File: src/rtl/serial_frame_pkg.sv
// Shared types and selector codes for the serial frame controller and its selector datapath.
// SERIAL_FRAME_HDR_EN adds the two header states to the state set.
package serial_frame_pkg;

    typedef enum logic [2:0] {
        IDLE,
        START,
        THRESH,
`ifdef SERIAL_FRAME_HDR_EN
        HDR_H,
        HDR_L,
`endif
        DATA_H,
        DATA_L,
        STOP
    } state_t;

    localparam logic [2:0] SEL_ZERO  = 3'b000;
    localparam logic [2:0] SEL_ONE   = 3'b001;
    localparam logic [2:0] SEL_THRSH = 3'b010;
    localparam logic [2:0] SEL_H_B0  = 3'b011;
    localparam logic [2:0] SEL_L_B0  = 3'b100;
    localparam logic [2:0] SEL_H_B2  = 3'b101;
    localparam logic [2:0] SEL_L_B2  = 3'b110;

    // The line idles high, so IDLE and STOP share the constant-one code.
    function automatic logic [2:0] state_sel(input state_t s);
        case (s)
            START:   return SEL_ZERO;
            THRESH:  return SEL_THRSH;
`ifdef SERIAL_FRAME_HDR_EN
            HDR_H:   return SEL_H_B2;
            HDR_L:   return SEL_L_B2;
`endif
            DATA_H:  return SEL_H_B0;
            DATA_L:  return SEL_L_B0;
            default: return SEL_ONE;
        endcase
    endfunction

endpackage

File: src/rtl/serial_frame_ctrl_bit_timer.sv
// Per-bit cycle counter: flags the last clock of each BIT_CYCLES-long bit period.
module bit_timer #(
    parameter int BIT_CYCLES = 4
) (
    input  logic clk,
    input  logic rst_n,
    input  logic clear,
    input  logic run,
    output logic last
);

    localparam int CW = (BIT_CYCLES > 1) ? $clog2(BIT_CYCLES) : 1;
    localparam logic [CW-1:0] CNT_LAST = CW'(BIT_CYCLES - 1);

    logic [CW-1:0] cnt;

    assign last = run && (cnt == CNT_LAST);

    always_ff @(posedge clk or negedge rst_n) begin
        if (!rst_n)
            cnt <= '0;
        else if (clear || last)
            cnt <= '0;
        else if (run)
            cnt <= cnt + 1'b1;
    end

endmodule

File: src/rtl/serial_frame_ctrl.sv
// Sequences one serial frame (start, thresh, [header], high bits, low bits, stop) through the selector.
// SERIAL_FRAME_HDR_EN inserts the regh_b2/regl_b2 header after THRESH.
module serial_frame_ctrl
    import serial_frame_pkg::*;
#(
    parameter int BIT_CYCLES = 4,
    parameter int DATA_W     = 4
) (
    input  logic       clk,
    input  logic       rst_n,
    input  logic       start,
    output logic       ready,
    output logic       busy,
    output logic [2:0] muxsel,
    output logic       load,
    output logic       shift_h,
    output logic       shift_l,
    output logic       done
);

    localparam int IW = (DATA_W > 1) ? $clog2(DATA_W) : 1;
    localparam logic [IW-1:0] IDX_LAST = IW'(DATA_W - 1);

    state_t        state, state_nxt;
    logic          last, state_chg;
    logic [IW-1:0] idx;

    assign state_chg = (state_nxt != state);

    bit_timer #(.BIT_CYCLES(BIT_CYCLES)) u_timer (
        .clk   (clk),
        .rst_n (rst_n),
        .clear (state_chg),
        .run   (state != IDLE),
        .last  (last)
    );

    always_ff @(posedge clk or negedge rst_n) begin
        if (!rst_n)
            state <= IDLE;
        else
            state <= state_nxt;
    end

    // Bit index only advances inside a data state; every state change rewinds it.
    always_ff @(posedge clk or negedge rst_n) begin
        if (!rst_n)
            idx <= '0;
        else if (state_chg)
            idx <= '0;
        else if ((state == DATA_H || state == DATA_L) && last)
            idx <= idx + 1'b1;
    end

    always_comb begin
        state_nxt = state;
        case (state)
            IDLE:    if (start) state_nxt = START;
            START:   if (last)  state_nxt = THRESH;
`ifdef SERIAL_FRAME_HDR_EN
            THRESH:  if (last)  state_nxt = HDR_H;
            HDR_H:   if (last)  state_nxt = HDR_L;
            HDR_L:   if (last)  state_nxt = DATA_H;
`else
            THRESH:  if (last)  state_nxt = DATA_H;
`endif
            DATA_H:  if (last && idx == IDX_LAST) state_nxt = DATA_L;
            DATA_L:  if (last && idx == IDX_LAST) state_nxt = STOP;
            STOP:    if (last)  state_nxt = IDLE;
            default: state_nxt = IDLE;
        endcase
    end

    assign ready   = (state == IDLE);
    assign busy    = !ready;
    assign load    = start && ready;
    assign shift_h = (state == DATA_H) && last;
    assign shift_l = (state == DATA_L) && last;
    assign done    = (state == STOP) && last;
    assign muxsel  = state_sel(state);

endmodule

File: config.mk
export PLATFORM = asap7
export DESIGN_NAME = serial_frame_ctrl
export DESIGN_NICKNAME = d
export VERILOG_FILES = /design/src/rtl/serial_frame_pkg.sv /design/src/rtl/serial_frame_ctrl_bit_timer.sv /design/src/rtl/serial_frame_ctrl.sv
export SDC_FILE = /design/constraint.sdc
export NUM_CORES = 1
export LEC_CHECK = 0
export BUFFER_PORTS_ARGS = -buffer_cell BUFx2_ASAP7_75t_R
export CORE_AREA = 2 2 6.1 6.3
export CORNER = WC
export DETAILED_ROUTE_END_ITERATION = 10
export DIE_AREA = 0 0 8.1 8.3
export PLACE_DENSITY_LB_ADDON = 0.08
export SLEW_MARGIN = 10
export SYNTH_ARGS = -nofsm -noshare
export SYNTH_HDL_FRONTEND = slang
export SYNTH_SLANG_ARGS = --single-unit
export TNS_END_PERCENT = 20
File: constraint.sdc
# times in ps, capacitances in fF
create_clock -name clk -period 450 [get_ports clk]
set_input_delay 45 -clock clk [delete_from_list [all_inputs] [get_ports clk]]
set_output_delay 45 -clock clk [all_outputs]
set_load 2 [all_outputs]
==> results of run 1 <==
## registers in the layout, indices dropped and copies added, names as in the netlist
register / flops
u_timer.cnt: 2
idx: 2
state: 3
## layer usage
metal,share of wire,track usage
M3,0.48,0.0501
M2,0.38,0.0557
M4,0.11,0.0168
M5,0.021,0.00809
M6,0,0
M7,0,0
## power breakdown
group	total [mW]	internal [mW]	leakage (nW)	switching, mW
sequential	0.0198	0.0145	14.8	0.00527
clock	0.0119	0.00695	3.77	0.00499
combinational	0.0261	0.0150	83.2	0.0110
total	0.0578	0.0364	102	0.0213
## stage by stage
step           cells   util
2_1_floorplan     67      -
3_3_place_gp     101  0.559
3_5_place_dp     101  0.559
4_1_cts          106  0.581
5_1_grt          106  0.581
6_report         106  0.581
## timing repair
item	in CTS	in global routing
hold buffers	1	0
hold endpoints to repair	7	0
setup buffers	0	0
## kinds of logic after synthesis
kind of cell           count (synthesis)
XOR/XNOR                               3
AND/OR/NAND/NOR                       32
other                                  1
flip-flops                             7
AO/OA/AOI/OAI                          6
buffers and inverters                 12
## cell usage after synthesis
master	number	area share
DFFASRHQNx1	7	0.33
AND3x1	2	0.022
XOR2x2	1	0.020
XOR2x1	1	0.022
BUFx3	1	0.011
OR4x1	3	0.038
TIEHIx1	1	0.0055
OAI21x1	2	0.029
OR3x2	1	0.013
OA211x2	1	0.015
AO32x1	1	0.015
XNOR2x2	1	0.020
BUFx2	1	0.0091
NOR2x1	1	0.011
AO21x1	2	0.022
AND4x2	2	0.029
INVx1	5	0.027
OR2x4	2	0.029
NAND2x1	3	0.033
BUFx6f	5	0.091
AND5x1	1	0.015
AND3x2	3	0.038
AND2x2	8	0.088
OR2x2	1	0.011
OR3x1	5	0.055
## worst register-to-register path: stages (launching register included)
cell,delay (ps)
DFFASRHQNx1,136
INVx1,65
OR4x1,42
AND5x1,67
AND4x2,57
## cell type report
| class | count | area (um^2) | share of cell area |
|---|---|---|---|
| well taps | 30 | 0.875 | 0.0930 |
| repair buffers | 12 | 0.875 | 0.0930 |
| tie cells | 7 | 0.306 | 0.0326 |
| inverters | 5 | 0.219 | 0.0233 |
| clock buffers | 4 | 0.292 | 0.0310 |
| flip-flops and latches | 7 | 2.65 | 0.282 |
| multi-input cells | 41 | 4.18 | 0.445 |
## path summary, 6_finish.rpt
check	startpoint	endpoint	slack, ps	cells after the start
worst max-delay path	state[1]	shift_h	41	4
worst min-delay path	rst_n	u_timer.cnt[1]	9	2
worst max register to register	state[1]	u_timer.cnt[1]	55	4
worst min register to register	idx[1]	idx[1]	107	2
max in group asynchronous	rst_n	state[1]	423	2
min in group clk	start	state[0]	91	5
==> summary.txt, run 1 <==
Run status
  – Status: finished, final reports clean

Routing
  – Post-DRT Antenna Nets: 0
  – WL M3: 67 um
  – WL M4: 15 um
  – Starting DRT DRC Count: 52
  – Post-Route WL: 140 um
  – Vias after detailed routing: 568
  – Vias per std cell: 5.36
  – DRC viols: 0
  – Pre-antenna DRT Iters: 2
  – DRT M2 WL: 53 um
  – WL/cell: 1.32 um

Placement
  – RD Place Congestion: 0.514
  – I/O Buffers: 11
  – DPL Wire Length: 112 um
  – Placed cell areas: 9.04 um^2
  – Placement Setup Slack: 60.8 ps

STA
  – Clock Skew: 3.53 ps
  – Fin. max-slew vios: 0
  – F_max: 2450 MHz
  – Final hold slack: 8.81 ps
  – Final setup viols: 0
  – Slew @ Worst Pin: 117 ps
  – Final Hold Viols: 0
  – Unrepaired setup endpoints after global routing: false
  – Max_slew headroom: 0.635
  – Setup TNS: 0 ps
  – Final WS setup: 41.1 ps
  – Final min period: 409 ps
  – Part of the cycle the worst path needs: 0.909

Clocking
  – CTS tree: done
  – Clock transition at the registers of the reported paths: 23 ps
  – Max Root-Sink Buffers: 2
  – Num CTS Buffers: 3
  – Clock Tree Root: BUFx2
  – H-tree levels: 1
  – # clock sinks: 7
  – Post-CTS sizing: 0
  – Skew-Pair Late Insertion Delay: 54 ps

Setup path
  – Critical path's top delay family: flip-flops
  – Buffers & Inverters on Critical Path: 2
  – Crit path required time: 405 ps
  – Slowest CP cell: DFFASRHQNx1
  – Crit start category: flip-flop
  – Max FO, Critical Path: 10
  – Arrival time at the worst endpoint: 364 ps
  – Worst path max stage delay: 132 ps
  – CP Cell Sequence: INVx1 > AND2x2 > AND2x2 > BUFx2
  – Worst setup EP type: primary output
  – CP most frequent cell: AND2x2
  – Critical path class: reg -> out

Layout
  – Fillers: 101
  – # nets final: 80
  – N_diodes: 0
  – Finished Cell Area: 9.40 um^2
  – Area Growth Syn to Fin: 17.7%
  – Commonest non-fill, non-tap cell in the layout: BUFx2
  – Most frequent cells in the layout: BUFx2 (16), AND2x2 (8), DFFASRHQNx1 (7), TIEHIx1 (7)
  – Layout cell share with drive strength beyond 1: 0.474

Synth
  – Main combinational cell family by area after synthesis: simple AND/OR/NAND/NOR gates
  – Adder-cell area share of the yosys netlist: 0
  – #FFs+latches synth: 7
  – Register area share after synthesis: 0.332
  – Mean post-synth cell area: 0.131 um^2
  – Synth warnings: 1
  – Xor/xnor share of the synthesized area: 0.0620
  – Post-synthesis simple-gate area fraction: 0.381
  – Yosys cell types: 25
  – Compound-cell area share of the yosys netlist: 0.0803
  – Area of the mapped netlist: 7.99 um^2
  – Cell count after synthesis: 61

Power and ir drop
  – Max IR drop VDD: 0.00169 V
  – Leak: 102 nW
  – Pwr/cell area: 6150 nW/um^2
  – Power Total: 0.0578 mW

Floorplan
  – Initial Util: 0.494
  – Core area: 16.2 um^2
  – Die H: 8.30 um
  – DIE AREA: 67.2 um^2
  – Ports: 12
  – Chip Width: 8.10 um
  – Number of core rows: 15

Global route
  – Largest net degree at the start of global routing: 11
  – Vias in the first global route: 530
  – Total GRT Usage: 0.0268
  – First-pass GRT wire length: 233 um
  – Total global routing overflow: 0

Worst hold path
  – HP Class: in -> async

Run
  – Total of max-cap violations: 0
(Power assumes the default switching activity.)
==> run 2: changes to the inputs <==
Clock period 450 ps to 422 ps, I/O delays scaled along.
==> run 2 against run 1 <==
Against the previous run:
- combinational power grew 25%
- flip-flop and latch count did not move
- sequential power is 3% lower
- global-route usage is 0.23 points higher
- die area stayed put
- setup slack got worse by 19 ps
- critical path depth grew 1
- design area rose by 6.0%
- routed wire length is 4.3% higher
- count of clock-buffer cells in the layout is the same
- highest routed layer unchanged
==> summary.txt, run 2 (synthesized netlist as in run 1, its figures left out) <==
Clocking
  – CTS tree: done
  – Skew-Pair Late Insertion Delay: 54 ps
  – # clock sinks: 7
  – H-tree levels: 1
  – Max Root-Sink Buffers: 2
  – Num CTS Buffers: 3
  – Post-CTS sizing: 0
  – Clock transition at the registers of the reported paths: 24 ps
  – Clock Tree Root: BUFx2

Layout
  – Most frequent cells in the layout: BUFx2 (21), AND2x2 (8), DFFASRHQNx1 (7), TIEHIx1 (7)
  – Top reg by flops: state
  – Max reg flops: 3
  – Layout Cells excl Fill: 112
  – Area Growth Syn to Fin: 24.8%
  – Utilization after layout: 0.616
  – N_diodes: 0
  – Largest registers: state (3), idx (2), u_timer.cnt (2)
  – # nets final: 86
  – Layout cell share with drive strength beyond 1: 0.512
  – Commonest non-fill, non-tap cell in the layout: BUFx2

Worst hold path
  – HP Class: in -> async

Routing
  – Vias after detailed routing: 592
  – Starting DRT DRC Count: 18
  – Post-Route WL: 146 um
  – Pre-antenna DRT Iters: 2
  – Vias per std cell: 5.29
  – DRC viols: 0
  – Post-DRT Antenna Nets: 0
  – WL/cell: 1.30 um

Power and ir drop
  – Leak: 112 nW
  – Logic pwr share: 0.458
  – Net Sw Power: 0.0240 mW
  – Clk pwr share: 0.269
  – Internal power: 0.0468 mW
  – Max IR drop VDD: 0.00252 V
  – Pwr/cell area: 7110 nW/um^2
  – Sw frac: 0.338
  – Part of the power in registers: 0.273

STA
  – Final Hold Viols: 0
  – Slew @ Worst Pin: 109 ps
  – Part of the cycle the worst path needs: 0.947
  – Fin. max-slew vios: 0
  – Final min period: 400 ps
  – Final setup viols: 0
  – Setup TNS: 0 ps
  – Clock Skew: 3.46 ps
  – Max_slew headroom: 0.659
  – F_max: 2500 MHz
  – Unrepaired setup endpoints after global routing: false

Placement
  – RD Place Congestion: 0.535
  – I/O Buffers: 11
  – Inst Count DP: 105
  – DPL Wire Length: 120 um

Floorplan
  – Core area: 16.2 um^2
  – DIE AREA: 67.2 um^2
  – Chip Width: 8.10 um
  – Die H: 8.30 um
  – Number of core rows: 15
  – Initial Util: 0.494
  – Ports: 12

Setup path
  – Worst setup EP type: primary output
  – Reg2reg end: idx[1]
  – Crit start category: flip-flop
  – FF-to-FF path depth: 5
  – Critical path class: reg -> out
  – R2r startpoint: state[1]
  – Max FO, Critical Path: 6
  – Register-to-register setup slack: 31 ps
  – Crit path required time: 380 ps
  – Arrival time at the worst endpoint: 357 ps

Global route
  – Total GRT Usage: 0.0291
  – Largest net degree at the start of global routing: 10
  – Total global routing overflow: 0
  – Vias in the first global route: 553
  – First-pass GRT wire length: 255 um

Run
  – Total of max-cap violations: 0

Run status
  – Status: finished, final reports clean
[run 2: final cells by class]
type	count	area [um^2]
inverters	5	0.219
well taps	30	0.875
flip-flops and latches	7	2.65
repair buffers	18	1.31
fillers	101	6.21
clock buffers	4	0.423
tie cells	7	0.306
multi-input cells	41	4.18
[run 2: layer usage]
metal,track usage,vias to the layer above,wire (um)
M7,0,-,0
M6,0,0,0
M5,0.00685,0,2
M4,0.0192,7,15
M3,0.0520,34,66
M2,0.0641,315,61
M1,-,236,-
[run 2: through the flow]
stage	setup slack [ps]	area, um^2	power, mW	hold WS (ps)
2_1_floorplan	68.9	8.25	0.0497	14.0
3_3_place_gp	52.6	9.33	0.0516	42.5
3_5_place_dp	49.4	9.33	0.0514	42.2
4_1_cts	15.8	9.83	0.0706	4.26
5_1_grt	6.20	9.97	0.0739	1.83
6_report	22.3	9.97	0.0709	4.85
[run 2: power groups by stage]
stage	sequential, mW	clock [mW]	combinational (mW)
floorplan	0.0180	0	0.0317
global placement	0.0197	0	0.0319
detailed placement	0.0196	0	0.0318
CTS	0.0194	0.0192	0.0320
global route	0.0198	0.0199	0.0343
finish	0.0193	0.0191	0.0325
[run 2: how the worst max path moves through the flow]
stage	cells after the start	startpoint	to
after CTS	5	state[1]	shift_h
after floorplan	6	state[0]	idx[1]
after detailed placement	4	state[0]	idx[1]
after global placement	4	state[1]	u_timer.cnt[1]
final	5	state[1]	shift_h
after global routing	5	state[1]	shift_h
[run 2: critical path, stage by stage (launching register included)]
cell         delay, ps
DFFASRHQNx1        117
INVx1               49
BUFx2               43
AND2x2              33
AND2x2              30
BUFx2               30
[run 2: what timing repair did]
action                                 in CTS  in global routing
endpoints found under the hold margin       7                  0
hold buffers                                1                  0
setup endpoints to repair                   0                  1
setup buffers                               0                  2
==> run 3: changes to the inputs <==
Settings changed: CTS_BUF_LIST set to BUFx4_ASAP7_75t_R BUFx8_ASAP7_75t_R BUFx16f_ASAP7_75t_R.
==> run 3 against run 2 <==
Against the previous run:
- combinational power is essentially flat
- flip-flop and latch count is the same
- clock power shrank 14%
- largest power group unchanged
- routed wire length grew 4.1%
- count of clock-buffer cells in the layout shrank 1
- core utilization grew 0.18 points
- design area grew 0.29%
- via count grew 1.5%
- fmax shrank 2.3%
- highest routed layer unchanged
- setup slack lost 9.6 ps
==> summary.txt, run 3 (synthesized netlist as in run 1, its figures left out) <==
Floorplan
  – Initial Util: 0.494
  – Core area: 16.2 um^2
  – Die H: 8.30 um
  – Ports: 12
  – Chip Width: 8.10 um
  – DIE AREA: 67.2 um^2
  – Number of core rows: 15

STA
  – Clock Skew: 2.05 ps
  – Max_slew headroom: 0.657
  – Part of the cycle the worst path needs: 0.970
  – Setup TNS: 0 ps
  – Final min period: 409 ps
  – Final hold slack: 17.4 ps
  – Final setup viols: 0
  – F_max: 2440 MHz
  – Final Hold Viols: 0
  – Fin. max-slew vios: 0
  – Slew @ Worst Pin: 110 ps
  – Unrepaired setup endpoints after global routing: false

Setup path
  – CP most frequent cell: BUFx2
  – FF-to-FF path depth: 5
  – Worst setup EP type: primary output
  – Reg2reg end: u_timer.cnt[1]
  – Register-to-register setup slack: 28 ps
  – Worst path max stage delay: 119 ps
  – Worst Setup SP: state[1]
  – Setup crit end: done
  – Arrival time at the worst endpoint: 367 ps
  – Max FO, Critical Path: 6
  – Slowest CP cell: DFFASRHQNx1
  – Crit start category: flip-flop
  – R2r startpoint: state[1]
  – CP Cell Sequence: BUFx2 > BUFx2 > AND2x2 > AND2x2 > BUFx2
  – Crit path required time: 380 ps
  – Critical path class: reg -> out

Routing
  – WL/cell: 1.35 um
  – Post-DRT Antenna Nets: 0
  – Vias after detailed routing: 601
  – DRC viols: 0
  – WL M4: 17 um
  – Starting DRT DRC Count: 18
  – Post-Route WL: 152 um
  – Pre-antenna DRT Iters: 2
  – WL M3: 71 um
  – Vias per std cell: 5.32
  – DRT M2 WL: 60 um

Placement
  – Inst Count DP: 105
  – RD Place Congestion: 0.535
  – I/O Buffers: 11
  – DPL Wire Length: 120 um

Global route
  – Total GRT Usage: 0.0298
  – Vias in the first global route: 568
  – Total global routing overflow: 0
  – Largest net degree at the start of global routing: 10
  – First-pass GRT wire length: 259 um

Clocking
  – Num CTS Buffers: 3
  – CTS tree: done
  – Clock transition at the registers of the reported paths: 20 ps
  – Max Root-Sink Buffers: 2
  – Skew-Pair Late Insertion Delay: 66 ps
  – Clock Tree Root: BUFx4
  – # clock sinks: 7
  – H-tree levels: 1

Layout
  – N_diodes: 0
  – Layout cell share with drive strength beyond 1: 0.530
  – Area Growth Syn to Fin: 25.2%
  – Largest registers: state (3), idx (2), u_timer.cnt (2)
  – Top reg by flops: state
  – Utilization after layout: 0.618
  – Max reg flops: 3
  – Fillers: 106
  – Layout Cells excl Fill: 113
  – # nets final: 87
  – Commonest non-fill, non-tap cell in the layout: BUFx2
  – Most frequent cells in the layout: BUFx2 (19), AND2x2 (8), DFFASRHQNx1 (7), TIEHIx1 (7), OR3x1 (5)

Run
  – Total of max-cap violations: 0

Power and ir drop
  – Pwr/cell area: 6860 nW/um^2
  – Power Total: 0.0686 mW
  – Max IR drop VDD: 0.00197 V
  – Leak: 113 nW

Worst hold path
  – HP Class: in -> async

Run status
  – Status: finished, final reports clean
run 3: layer usage:
layer	GRT usage	share of wire	vias up
M7	0	0	-
M6	0	0	0
M5	0.00871	0.020	0
M4	0.0192	0.11	9
M3	0.0539	0.47	34
M2	0.0641	0.39	320
M1	-	-	238
run 3: area by class of cell:
cell class | instances | area (um^2) | area share
clock buffers | 3 | 0.306 | 0.0306
clock inverters | 1 | 0.0583 | 0.00583
inverters | 5 | 0.233 | 0.0233
multi-input cells | 41 | 4.18 | 0.418
flip-flops and latches | 7 | 2.65 | 0.265
well taps | 30 | 0.875 | 0.0875
tie cells | 7 | 0.306 | 0.0306
repair buffers | 19 | 1.39 | 0.138
run 3: critical path, delay by kind of cell (launching register included):
| kind | cells | cell delay, ps |
|---|---|---|
| flip-flops | 1 | 119 |
| buffers and inverters | 3 | 116 |
| AND/OR/NAND/NOR | 2 | 65 |
run 3: metrics by stage:
step	setup WS [ps]	area, um^2
3_3_place_gp	52.6	9.33
5_1_grt	0.662	10.0
6_report	12.8	10.0
4_1_cts	6.45	9.84
2_1_floorplan	68.9	8.25
3_5_place_dp	49.4	9.33
run 3: timing repair:
action / CTS / global route
setup buffers: 0 / 2
hold buffers: 2 / 0
endpoints found under the hold margin: 7 / 0
gates resized for setup: 0 / 1
setup endpoints to repair: 0 / 1
run 3: worst min-delay path by stage:
stage / from / to / slack, ps / cells after the start
floorplan: rst_n / idx[0] / 14 / 0
global placement: rst_n / u_timer.cnt[0] / 42 / 1
detailed placement: rst_n / u_timer.cnt[0] / 42 / 1
finish: rst_n / u_timer.cnt[0] / 17 / 3
global route: rst_n / idx[0] / 18 / 3
CTS: rst_n / u_timer.cnt[0] / 17 / 3
run 3: where the power goes:
| group | internal, mW | total [mW] | switching (mW) |
|---|---|---|---|
| sequential | 0.0155 | 0.0194 | 0.00387 |
| combinational | 0.0182 | 0.0328 | 0.0146 |
| clock | 0.0104 | 0.0164 | 0.00603 |
